===== src/rtl/keypad_pkg.sv =====
// Shared types and helpers for the 4x4 keypad scanner.
package keypad_pkg;

  localparam int unsigned ROWS = 4;
  localparam int unsigned COLS = 4;

  typedef logic [3:0] key_code_t;

  typedef struct packed {
    logic      none;
    key_code_t code;
  } cand_t;

  // NONE always carries a zero code so candidates compare with plain equality.
  localparam cand_t CAND_NONE = '{none: 1'b1, code: 4'h0};

  function automatic logic [COLS-1:0] col_drive(input logic [1:0] idx);
    return ~(4'b0001 << idx);
  endfunction

endpackage


===== src/rtl/keypad_debounce.sv =====
// Whole-scan debouncer: tracks how many consecutive scans produced the same candidate.
module keypad_debounce
  import keypad_pkg::*;
#(
  parameter int unsigned DEBOUNCE_SCANS = 4
) (
  input  logic  clk_i,
  input  logic  rst_i,
  input  logic  eval_i,
  input  cand_t cand_i,
  output logic  accept_key_o,
  output logic  accept_release_o
);

  cand_t      prev_q, prev_d;
  logic [3:0] cnt_q, cnt_d;

  always_comb begin
    prev_d           = prev_q;
    cnt_d            = cnt_q;
    accept_key_o     = 1'b0;
    accept_release_o = 1'b0;
    if (eval_i) begin
      prev_d = cand_i;
      if (cand_i == prev_q) begin
        cnt_d = (cnt_q == 4'd15) ? cnt_q : cnt_q + 4'd1;
      end else begin
        cnt_d = 4'd1;
      end
      // Exact match so a stable run is accepted once, not every scan.
      if (cnt_d == 4'(DEBOUNCE_SCANS)) begin
        accept_key_o     = ~cand_i.none;
        accept_release_o = cand_i.none;
      end
    end
  end

  always_ff @(posedge clk_i or posedge rst_i) begin
    if (rst_i) begin
      prev_q <= CAND_NONE;
      cnt_q  <= '0;
    end else begin
      prev_q <= prev_d;
      cnt_q  <= cnt_d;
    end
  end

endmodule


===== src/rtl/keypad_scanner.sv =====
// 4x4 matrix keypad scanner: one-cold column drive, row snapshot, single-key classification.
module keypad_scanner
  import keypad_pkg::*;
#(
  parameter int unsigned SCAN_DIV       = 4096,
  parameter int unsigned DEBOUNCE_SCANS = 4
) (
  input  logic       clk,
  input  logic       rst,
  input  logic [3:0] row_in,
  output logic [3:0] col_out,
  output key_code_t  key_code,
  output logic       key_valid,
  output logic       key_held
);

  localparam int unsigned   DW       = $clog2(SCAN_DIV);
  localparam logic [DW-1:0] DIV_LAST = DW'(SCAN_DIV - 1);

  logic [DW-1:0]        div_q, div_d;
  logic [1:0]           col_q, col_d;
  logic [ROWS*COLS-1:0] snap_q, snap_d;
  key_code_t            key_code_q, key_code_d;
  logic                 key_valid_q, key_held_q, key_held_d;

  logic                 sample, scan_end;
  logic [4:0]           ones;
  key_code_t            hit;
  cand_t                cand;
  logic                 accept_key, accept_release;

  assign sample   = (div_q == DIV_LAST);
  assign scan_end = sample && (col_q == 2'd3);

  always_comb begin
    div_d  = sample ? '0 : div_q + 1'b1;
    col_d  = sample ? col_q + 2'd1 : col_q;
    snap_d = snap_q;
    if (sample) begin
      for (int unsigned r = 0; r < ROWS; r++) begin
        snap_d[{2'(r), col_q}] = ~row_in[r];
      end
    end
  end

  // Classify the snapshot including the incoming column-3 sample, so the
  // decision registers on that edge and key_valid is a flop output in EVAL.
  always_comb begin
    ones = '0;
    hit  = '0;
    for (int unsigned k = 0; k < ROWS*COLS; k++) begin
      if (snap_d[k]) begin
        ones = ones + 5'd1;
        hit  = 4'(k);
      end
    end
    cand = CAND_NONE;
    if (ones == 5'd1) begin
      cand.none = 1'b0;
      cand.code = hit;
    end
  end

  keypad_debounce #(
    .DEBOUNCE_SCANS(DEBOUNCE_SCANS)
  ) u_debounce (
    .clk_i           (clk),
    .rst_i           (rst),
    .eval_i          (scan_end),
    .cand_i          (cand),
    .accept_key_o    (accept_key),
    .accept_release_o(accept_release)
  );

  always_comb begin
    key_code_d = key_code_q;
    key_held_d = key_held_q;
    if (accept_key) begin
      key_code_d = cand.code;
      key_held_d = 1'b1;
    end else if (accept_release) begin
      key_held_d = 1'b0;
    end
  end

  always_ff @(posedge clk or posedge rst) begin
    if (rst) begin
      div_q       <= '0;
      col_q       <= '0;
      snap_q      <= '0;
      key_code_q  <= '0;
      key_valid_q <= 1'b0;
      key_held_q  <= 1'b0;
    end else begin
      div_q       <= div_d;
      col_q       <= col_d;
      snap_q      <= snap_d;
      key_code_q  <= key_code_d;
      key_valid_q <= accept_key;
      key_held_q  <= key_held_d;
    end
  end

  assign col_out   = col_drive(col_q);
  assign key_code  = key_code_q;
  assign key_valid = key_valid_q;
  assign key_held  = key_held_q;

endmodule


===== config.mk =====
export PLATFORM = ihp-sg13g2
export DESIGN_NAME = keypad_scanner
export DESIGN_NICKNAME = d
export VERILOG_FILES = /design/src/rtl/keypad_pkg.sv /design/src/rtl/keypad_debounce.sv /design/src/rtl/keypad_scanner.sv
export SDC_FILE = /design/constraint.sdc
export NUM_CORES = 1
export LEC_CHECK = 0
export BUFFER_PORTS_ARGS = -buffer_cell sg13g2_buf_2
export CAP_MARGIN = 40
export CELL_PAD_IN_SITES_DETAIL_PLACEMENT = 0
export CELL_PAD_IN_SITES_GLOBAL_PLACEMENT = 1
export CORE_MARGIN = 24
export CORE_UTILIZATION = 49
export CTS_CLUSTER_SIZE = 5
export DETAILED_ROUTE_END_ITERATION = 10
export PLACE_DENSITY_LB_ADDON = 0.12
export REMOVE_ABC_BUFFERS = 1
export SYNTH_ARGS = -nofsm -noshare
export SYNTH_HDL_FRONTEND = slang
export SYNTH_SLANG_ARGS = --single-unit

===== constraint.sdc =====
create_clock -name clk -period 2.8 [get_ports clk]
set_input_delay 0.42 -clock clk [delete_from_list [all_inputs] [get_ports clk]]
set_output_delay 0.42 -clock clk [all_outputs]
set_load 0.01 [all_outputs]

# After elaboration in Yosys (flattened, before gate mapping)
# Index checks and enable logic that the tools add are counted.
[word_totals] inputBits=6 regBits=45
[classes] add_sub_neg=18 n_lt_le_gt_ge=8 reduce_logical=6 eq_ne=6 bitwise=6 shifts=1 mux=55
[op_table] op="5-bit two-way mux" n=16
[op_table] op="5-bit by 1-bit adder with 5-bit output, second input constant" n=15
[op_table] op="4-bit two-way mux" n=17
[op_table] op="16-bit bitwise mux" n=4
[op_table] op="16-bit two-way mux" n=1
[op_table] op="12-bit by 1-bit adder with 12-bit output, second input constant" n=1
[op_table] op="12-bit equality test, second input constant" n=1
[op_table] op="1-bit two-way mux" n=12
[op_table] op="12-bit two-way mux" n=1
[op_table] op="4-bit by 5-bit less-than comparator with 1-bit output, second input constant" n=2
[op_table] op="1-bit demux with 2-bit select" n=4
[op_table] op="4-bit by 1-bit >= comparator with 1-bit output, second input constant" n=2
[op_table] op="5-bit by 1-bit equality test with 1-bit output, second input constant" n=1
[op_table] op="5-bit equality test" n=1
[op_table] op="1-bit logical AND" n=5
[op_table] op="2-bit by 5-bit less-than comparator with 1-bit output, second input constant" n=1
[op_table] op="3-bit by 5-bit less-than comparator with 1-bit output, second input constant" n=1
[op_table] op="1-bit NOT" n=5
[op_table] op="4-bit by 1-bit adder with 4-bit output, second input constant" n=1
[op_table] op="4-bit by 3-bit equality test with 1-bit output, second input constant" n=1
[op_table] op="4-bit equality test, second input constant" n=1
[op_table] op="4-bit NOT" n=1
[op_table] op="1-bit by 2-bit left shift with 4-bit output, first input constant" n=1
[op_table] op="3-bit by 1-bit >= comparator with 1-bit output, second input constant" n=1
[op_table] op="4 further kinds" n=4

# Longest topological paths before layout
# Gate-level depths: netlist of run 1.
[logic_depth] depth_word=50 depth_mapped=17

# Modules after synthesis
# A second synthesis of run 1 with hierarchy kept.
[hier_totals] cells_unflattened=299 area_unflattened_um2=4738.9
[modules_own_cells] mod="keypad_scanner" cells_each=255 n_inst=1 area_each_um2=3908.0
[modules_own_cells] mod="keypad_debounce" cells_each=44 n_inst=1 area_each_um2=831.0

# Least setup slack after synthesis of run 1
# No wires, ideal clock.
[synth_path] kind="reg2reg" startpoint="register div_q[1]" endpoint="register key_code_q[0] (netlist: key_code[0])" required_ns=2.678 stages_incl_launch_ff=15 setup_time_ns=0.122 period_less_slack_ns=2.431 t_arrival_ns=2.309 path_slack_ns=0.369 cell_sequence="dfrbpq_1 > nand4_1 > nor4_2 > buf_8 > nand3_1 > a221oi_1 > nand3b_1 > a221oi_1 > o21ai_1 > nand3b_1 > a221oi_1 > o21ai_1 > a221oi_1 > buf_2 > mux2_1"
[synth_between] elab_chain_cells=41
[synth_rtl] element="from (decl)" line="keypad_scanner.sv:20" text="logic [DW-1:0] div_q, div_d;"
[synth_rtl] element="from (signal assigned)" line="keypad_scanner.sv:95" text="div_q <= div_d;"
[synth_rtl] element="12-bit equality test (*)" line="keypad_scanner.sv:32" text="assign sample = (div_q == DIV_LAST);"
[synth_rtl] element="16-bit two-way mux" line="keypad_scanner.sv:39" text="if (sample) begin"
[synth_rtl] element="1-bit two-way mux" line="keypad_scanner.sv:52" text="if (snap_d[k]) begin"
[synth_rtl] element="5-bit by 1-bit adder with 5-bit output" line="keypad_scanner.sv:53" text="ones = ones + 5'd1;"
[synth_rtl] element="5-bit two-way mux" line="keypad_scanner.sv:52"
[synth_rtl] element="5-bit by 1-bit adder with 5-bit output" line="keypad_scanner.sv:53"
[synth_rtl] element="5-bit two-way mux" line="keypad_scanner.sv:52"
[synth_rtl] element="5-bit by 1-bit adder with 5-bit output" line="keypad_scanner.sv:53"
[synth_rtl] element="[25 not listed]"
[synth_rtl] element="5-bit by 1-bit equality test with 1-bit output" line="keypad_scanner.sv:58" text="if (ones == 5'd1) begin"
[synth_rtl] element="5-bit two-way mux" line="keypad_scanner.sv:58"
[synth_rtl] element="5-bit equality test" line="keypad_debounce.sv:25" text="if (cand_i == prev_q) begin"
[synth_rtl] element="4-bit two-way mux" line="keypad_debounce.sv:25"
[synth_rtl] element="4-bit two-way mux" line="keypad_debounce.sv:23" text="if (eval_i) begin"
[synth_rtl] element="4-bit by 3-bit equality test with 1-bit output" line="keypad_debounce.sv:31" text="if (cnt_d == 4'(DEBOUNCE_SCANS)) begin"
[synth_rtl] element="1-bit two-way mux" line="keypad_debounce.sv:31"
[synth_rtl] element="1-bit two-way mux" line="keypad_debounce.sv:23"
[synth_rtl] element="to (signal assigned)" line="keypad_scanner.sv:98" text="key_code_q <= key_code_d;"
[synth_rtl] element="to (decl)" line="keypad_scanner.sv:23" text="key_code_t key_code_q, key_code_d;"
# Every way passes the cells marked *; elsewhere a longest branch is shown, timed or not. The select of a mux whose other input is x is not followed.
# A chain may end at the register's enable or synchronous reset.

# Worst setup path in the final report of run 1
[layout_path] startpoint="register div_q[10]" endpoint="register key_code_q[1] (netlist: key_code[1])"
[layout_lines] element="12-bit equality test (*)" line="keypad_scanner.sv:32"
[layout_lines] element="16-bit two-way mux (*)" line="keypad_scanner.sv:39"
[layout_lines] element="via snap_d[12]" line="keypad_scanner.sv:22" text="logic [ROWS*COLS-1:0] snap_q, snap_d;"
[layout_lines] element="5-bit two-way mux" line="keypad_scanner.sv:52"
[layout_lines] element="5-bit by 1-bit adder with 5-bit output" line="keypad_scanner.sv:53"
[layout_lines] element="5-bit two-way mux" line="keypad_scanner.sv:52"
[layout_lines] element="5-bit by 1-bit adder with 5-bit output" line="keypad_scanner.sv:53"
[layout_lines] element="5-bit two-way mux" line="keypad_scanner.sv:52"
[layout_lines] element="[2 not listed]"
[layout_lines] element="5-bit by 1-bit equality test with 1-bit output" line="keypad_scanner.sv:58"
[layout_lines] element="5-bit two-way mux (*)" line="keypad_scanner.sv:58"
[layout_lines] element="5-bit equality test" line="keypad_debounce.sv:25"
[layout_lines] element="4-bit two-way mux" line="keypad_debounce.sv:25"
[layout_lines] element="4-bit two-way mux" line="keypad_debounce.sv:23"
[layout_lines] element="4-bit by 3-bit equality test with 1-bit output" line="keypad_debounce.sv:31"
[layout_lines] element="1-bit two-way mux" line="keypad_debounce.sv:31"
[layout_lines] element="1-bit two-way mux" line="keypad_debounce.sv:23"
# Mark *: on every way through the listed nets, which the timed path passes. The rest lies on a longest branch. The select of a mux whose other input is x is not followed.

==> metrics.cfg, run 1 <==
[floorplan]
initial_utilization_pct=50.8
coreArea_mm2=0.0108
placementRows=27
die_width_um=154
taps=0
die_h_um=154
io_pins=16
die-area_mm2=0.0236

[routing]
drc=0
antenna_left=0
drtPass1Iterations=4
wirelength_um=11800
viasPerCell=6.68
wire_per_inst_um=26.8
drt_iter0_markers=201
via_count=2940

[flow_run]
cap_violations=0

[grt]
antenna_found_initial=0
grt_overflow=0
grtUsageTotal_pct=6.79
grt_pass1_wl_um=18200
grt_max_degree=9
first_global_vias=2891

[clocking]
cts.sinks=45
clock_latency_ns=0.24
htreeDepth=3
cts_root_buf=buf_4
clockBufferDepth=2
cts_buffers=9
cts_tree=built
clk_pin_slew_ns=0.04

[setup_path]
path_max_fanout=7
path_class=register to register
critPathArrivalTime_ns=2.81
critPathLaunchType=register
crit_required_ns=2.91
endpoint_kind=register

[placed_design]
place.gp.congestion=0.473
port-buffer-count=15
hpwlAfterDp_um=8750

[power]
leakagePower_uw=0.310
power.density_mw_per_mm2=183
ir_drop_uv=1510

[timing]
final_min_period_over_clock_period_pct=96.2
finalSetupTns_ns=0
clock_skew_ns=0.0114
max_freq_mhz=371
slew_violations=0
holdWs_ns=0.278
finalHoldViolCount=0
final.min_clock_period_ns=2.69
relSlewSlack_pct=89.4
fanout_violations=0
setup-violations-final=0
worstMarginPinSlew_ns=0.265

[synth]
synth_warnings=1
synth_seq_area_share_pct=40.2
syn_inst=363
synth_cell_type_count=33
synth_area_mm2=0.00548
ys_ff_latch=45
avgSynthCellArea_um2=15.1

[finish]
drive_above_1_share_pct=14.8
area_growth_pct=13.6
nets=445
fillers=611
diodes=0

[status]
status=complete, no violations

[hold_path]
hp-class=register to register

## stage by stage
stage	total power, uW	cell area (um^2)	worst slack (ns)	utilization (%)	cells
finish	1140	6230	0.106	57.8	440
global route	1170	6230	-0.0531	57.8	440
CTS	1140	5900	0.00368	54.7	413
detailed placement	871	5740	0.00670	53.2	400
global placement	871	5740	0.0294	53.2	400
floorplan	858	5300	0.0406	-	346
## Yosys cell counts (all sizes together)
| master | n | share of area [%] |
|---|---|---|
| a21oi | 14 | 2.4 |
| nor3 | 7 | 1.2 |
| and4 | 6 | 1.6 |
| nand4 | 14 | 2.8 |
| a22oi | 13 | 2.6 |
| nand3 | 14 | 2.3 |
| a21o | 5 | 1.2 |
| nand3b | 12 | 2.8 |
| or2 | 8 | 1.3 |
| and2 | 11 | 1.8 |
| o21ai | 35 | 5.8 |
| nand2 | 33 | 4.4 |
| nor2 | 21 | 2.8 |
| dfrbpq | 45 | 40 |
| nor2b | 7 | 1.3 |
| mux2 | 12 | 4.0 |
| xor2 | 7 | 1.9 |
| buf | 17 | 3.3 |
| xnor2 | 16 | 4.2 |
| inv | 19 | 1.9 |
| or3 | 5 | 1.2 |
| and3 | 8 | 1.9 |
| nand2b | 11 | 1.8 |
| nor4 | 13 | 2.8 |
| or4 | 3 | 0.79 |
| a221oi | 7 | 1.9 |
## worst max-delay path: stages (launching register included)
cell	delay, ns
dfrbpq_1	0.22
and4_2	0.25
nand4_1	0.19
buf_2	0.17
or2_1	0.17
o21ai_1	0.17
a221oi_1	0.14
mux2_1	0.14
or3_1	0.14
a22oi_1	0.15
buf_2	0.15
o21ai_1	0.08
and2_2	0.12
a221oi_1	0.16
buf_2	0.15
mux2_1	0.16
## final cells by class
| cell class | count | area (um^2) | share of cell area (%) |
|---|---|---|---|
| clock buffers | 9 | 131 | 2.10 |
| inverters | 19 | 103 | 1.66 |
| flip-flops and latches | 45 | 2210 | 35.5 |
| multi-input cells | 282 | 3080 | 49.5 |
| repair buffers | 82 | 679 | 10.9 |
| clock inverters | 3 | 16.3 | 0.262 |
## cells in the final DEF (no fill, tap or decap)
master and instances:
a21o_1 5, a21oi_1 11, a21oi_2 3, a221oi_1 7, a22oi_1 13, and2_1 9
and2_2 2, and3_1 8, and4_1 3, and4_2 3, buf_1 53, buf_2 25
buf_4 12, buf_8 1, dfrbpq_1 40, dfrbpq_2 5, inv_1 22, mux2_1 11
mux2_2 1, nand2_1 29, nand2_2 4, nand2b_1 11, nand3_1 14, nand3b_1 12
nand4_1 14, nor2_1 21, nor2b_1 5, nor2b_2 2, nor3_1 6, nor3_2 1
nor4_1 7, nor4_2 6, o21ai_1 35, or2_1 8, or3_1 5, or4_1 3
xnor2_1 16, xor2_1 7
## layer usage
metal / vias up / GRT usage (%) / wire length [um]
Metal1: 1490 / - / -
Metal2: 1370 / 15.5 / 5520
Metal3: 78 / 12.0 / 5750
Metal4: 2 / 0 / 501
Metal5: - / 0 / 5
## sequential cells by signal, indices dropped and copies added (netlist names)
| register | count |
|---|---|
| u_debounce.cnt_q | 4 |
| key_code | 4 |
| col_q | 2 |
| key_held | 1 |
| snap_q | 16 |
| u_debounce.prev_q | 5 |
| key_valid | 1 |
| div_q | 12 |
## power by group
| part | internal (uW) | switching (uW) |
|---|---|---|
| Sequential | 827 | 1.85 |
| Clock | 122 | 149 |
| Combinational | 13.0 | 24.2 |
## path summary, 6_finish.rpt
| kind | slack [ns] | cells after the start | start | endpoint |
|---|---|---|---|---|
| min | 0.28 | 1 | div_q[0]$_DFF_PP0_ | div_q[0]$_DFF_PP0_ |
| min in group asynchronous | 0.53 | 2 | rst | u_debounce.prev_q[2]$_DFFE_PP0P_ |
| max reg2reg | 0.11 | 15 | div_q[10]$_DFF_PP0_ | key_code[1]$_DFFE_PP0P_ |
| min reg2reg | 0.28 | 1 | div_q[0]$_DFF_PP0_ | div_q[0]$_DFF_PP0_ |
| max | 0.11 | 15 | div_q[10]$_DFF_PP0_ | key_code[1]$_DFFE_PP0P_ |
| max in group asynchronous | 1.71 | 4 | rst | snap_q[14]$_DFF_PP0_ |
## logic make-up after synthesis
family | share of synthesized area (%)
multiplexers | 4.01
buffers and inverters | 5.17
AO/OA/AOI/OAI | 13.8
flip-flops | 40.2
AND/OR/NAND/NOR | 30.7
XOR/XNOR | 6.09
## repair_timing
action                                  in CTS  in global routing
hold endpoints to repair                     0                  0
pin swaps                                    0                 28
endpoints found under the setup margin       4                 10
resized for setup                            0                 28
hold buffers                                 0                  0
setup buffers                                1                 27
(Power assumes the default switching activity.)
==> inputs of run 2 (changes only) <==
- CORE_UTILIZATION: 49 -> 53
- PLACE_DENSITY: default -> 0.84
- PLACE_DENSITY_LB_ADDON: 0.12 -> default
- RECOVER_POWER: default -> 25
- clock period: 2.8 -> 3.3 ns (I/O delays scaled with it)
==> run 2 against run 1 <==
  * Sequential share of layout area grew 2.6 points
  * Final cell count shrank 9.5%
  * Sequential cell count is the same
  * Maximum frequency shrank 11%
  * Worst setup slack gained 0.17 ns
  * Critical path depth is the same
  * Count of clock-buffer cells in the layout is the same
  * Register-to-register slack gained 0.17 ns
  * Non-clock buffer count shrank 42
  * Final area shrank 7.3%
  * Critical path type unchanged
==> metrics.cfg, run 2 (synthesis gave the netlist of run 1 again) <==
[finish]
fillers=564  ; -7.7%
multiInputGateArea_mm2=0.00300  ; -2.8%
reg_top3=snap_q x16, div_q x12, u_debounce.prev_q x5
largest_reg_flops=16  ; unchanged
mostFrequentLayoutCells=45 x dfrbpq_1, 35 x o21ai_1, 32 x nand2_1, 23 x buf_1, 22 x inv_1
nets=403  ; -9.4%
drive_above_1_share_pct=8.29  ; -6.5 points
registers.top_by_ff_count=snap_q
final_common_cell=dfrbpq_1
area_growth_pct=5.40
seqCellArea_mm2=0.00220  ; -0.41%
diodes=0  ; unchanged
postLayoutCellArea_mm2=0.00578  ; -7.3%

[timing]
worstMarginPinSlew_ns=0.359  ; +0.0939 ns
finalSetupTns_ns=0  ; unchanged
final.min_clock_period_ns=3.02  ; +0.331 ns
fanout_violations=0  ; unchanged
final_min_period_over_clock_period_pct=91.7  ; -4.5 points
rsz0062_at_grt=false
max_freq_mhz=331  ; -11%
finalHoldViolCount=0  ; unchanged
clock_skew_ns=0.0104  ; -0.000953 ns
relSlewSlack_pct=85.7  ; -3.7 points
holdWs_ns=0.299  ; +0.0208 ns
slew_violations=0  ; unchanged
setup-violations-final=0  ; unchanged

[grt]
grt_overflow=0  ; unchanged
grt_pass1_wl_um=18000  ; -1.2%
grtUsageTotal_pct=7.04  ; +0.25 points
busiest_layer=Metal2
metal3_usage_pct=12.2  ; +0.26 points
metal4_usage_pct=0  ; unchanged
grt_max_degree=9  ; unchanged
grt_util_metal2_pct=16.4  ; +0.83 points
antenna_found_initial=0  ; unchanged
first_global_vias=2831  ; -2.1%

[power]
ir_drop_uv=1670  ; +10%
leakagePower_uw=0.282  ; -9.0%
power.density_mw_per_mm2=166  ; -9.1%

[setup_path]
cpMaxStageDelayCell=nand4_1
critPathArrivalTime_ns=3.14  ; +0.33 ns
cp_cell_sequence=and4_1 -> nand4_1 -> buf_1 -> o21ai_1 -> and3_1 -> nand3_1 -> mux2_1 -> or3_1 -> a22oi_1 -> buf_1 -> a221oi_1 -> o21ai_1 -> a221oi_1 -> buf_2 -> mux2_1
crit_required_ns=3.41  ; +0.50 ns
crit_cells=15  ; unchanged
worst_r2r_path_depth=15  ; unchanged
critPathMaxStageDelay_ns=0.35  ; +0.10 ns
critical-path-top-delay-family=simple AND/OR/NAND/NOR gates
path_class=register to register
path_max_fanout=7  ; unchanged
critPathLaunchType=register
endpoint_kind=register
critPathBufInv=3  ; unchanged

[clocking]
cts_tree=built
clock_latency_ns=0.23  ; about the same
cts.sinks=45  ; unchanged
cts_buffers=9  ; unchanged
clockBufferDepth=2  ; unchanged
cts_hold_buf=0  ; unchanged
clk_pin_slew_ns=0.05  ; about the same
htreeDepth=3  ; unchanged
cts_root_buf=buf_4

[placed_design]
dpl-instance-area_mm2=0.00561  ; -2.2%
port-buffer-count=15  ; unchanged
hpwlAfterDp_um=8590  ; -1.8%
place.gp.congestion=0.461  ; -2.6%

[floorplan]
die-area_mm2=0.0224  ; -5.2%
taps=0  ; unchanged
coreArea_mm2=0.00995  ; -7.6%
die_h_um=150  ; -2.6%
die_width_um=150  ; -2.6%
placementRows=26  ; -3.7%
io_pins=16  ; unchanged
initial_utilization_pct=55.0  ; +4.2 points

[hold_path]
worstHoldPathCells=1  ; unchanged
hp-class=register to register

[routing]
viasPerCell=6.99  ; +4.7%
via_count=2784  ; -5.3%
route.metal3.wl_um=5420  ; -5.8%
wire_per_inst_um=27.6  ; +3.1%
drt_iter0_markers=244  ; +21%
antenna_left=0  ; unchanged
wl_metal2_um=5110  ; -7.3%
drc=0  ; unchanged
metal4_length_um=411  ; -18%
wirelength_um=11000  ; -6.7%
drtPass1Iterations=4  ; unchanged

[status]
status=complete, no violations

[flow_run]
cap_violations=0  ; unchanged

[run 2: worst paths after layout]
kind                                     start                                to  slack (ns)
max reg2reg                 div_q[9]$_DFF_PP0_           key_code[0]$_DFFE_PP0P_        0.28
max                         div_q[9]$_DFF_PP0_           key_code[0]$_DFFE_PP0P_        0.28
max in group asynchronous                  rst               div_q[10]$_DFF_PP0_        2.20
min reg2reg                div_q[11]$_DFF_PP0_               div_q[11]$_DFF_PP0_        0.30
min in group asynchronous                  rst  u_debounce.prev_q[4]$_DFFE_PP1P_        0.52
min                        div_q[11]$_DFF_PP0_               div_q[11]$_DFF_PP0_        0.30
[run 2: layer usage]
metal   part of all wire, %  up-vias
Metal5                 0.36        -
Metal4                  3.7        2
Metal3                   49       76
Metal2                   47     1299
Metal1                    -     1407
[run 2: timing repair]
action	CTS	global route
setup buffers	0	1
gates resized for setup	0	1
setup endpoints to repair	0	5
[run 2: report_power, final]
group / switching, uW / internal [uW]
sequential: 1.51 / 701
combinational: 18.9 / 8.97
clock: 125 / 103
[run 2: final cells by class]
type / instances / share of cell area (%)
Sequential cell: 45 / 38.2
Multi-Input combinational cell: 282 / 51.9
Timing Repair Buffer: 40 / 5.56
Clock buffer: 9 / 2.26
Inverter: 19 / 1.79
Clock inverter: 3 / 0.283
[run 2: through the flow]
stage	instances	power [uW]	setup WS (ns)	util, %
floorplan	346	728	0.541	-
global placement	385	738	0.205	56.4
detailed placement	385	739	0.112	56.4
CTS	397	966	0.0988	57.9
global route	398	989	0.0282	58.0
finish	398	958	0.275	58.0
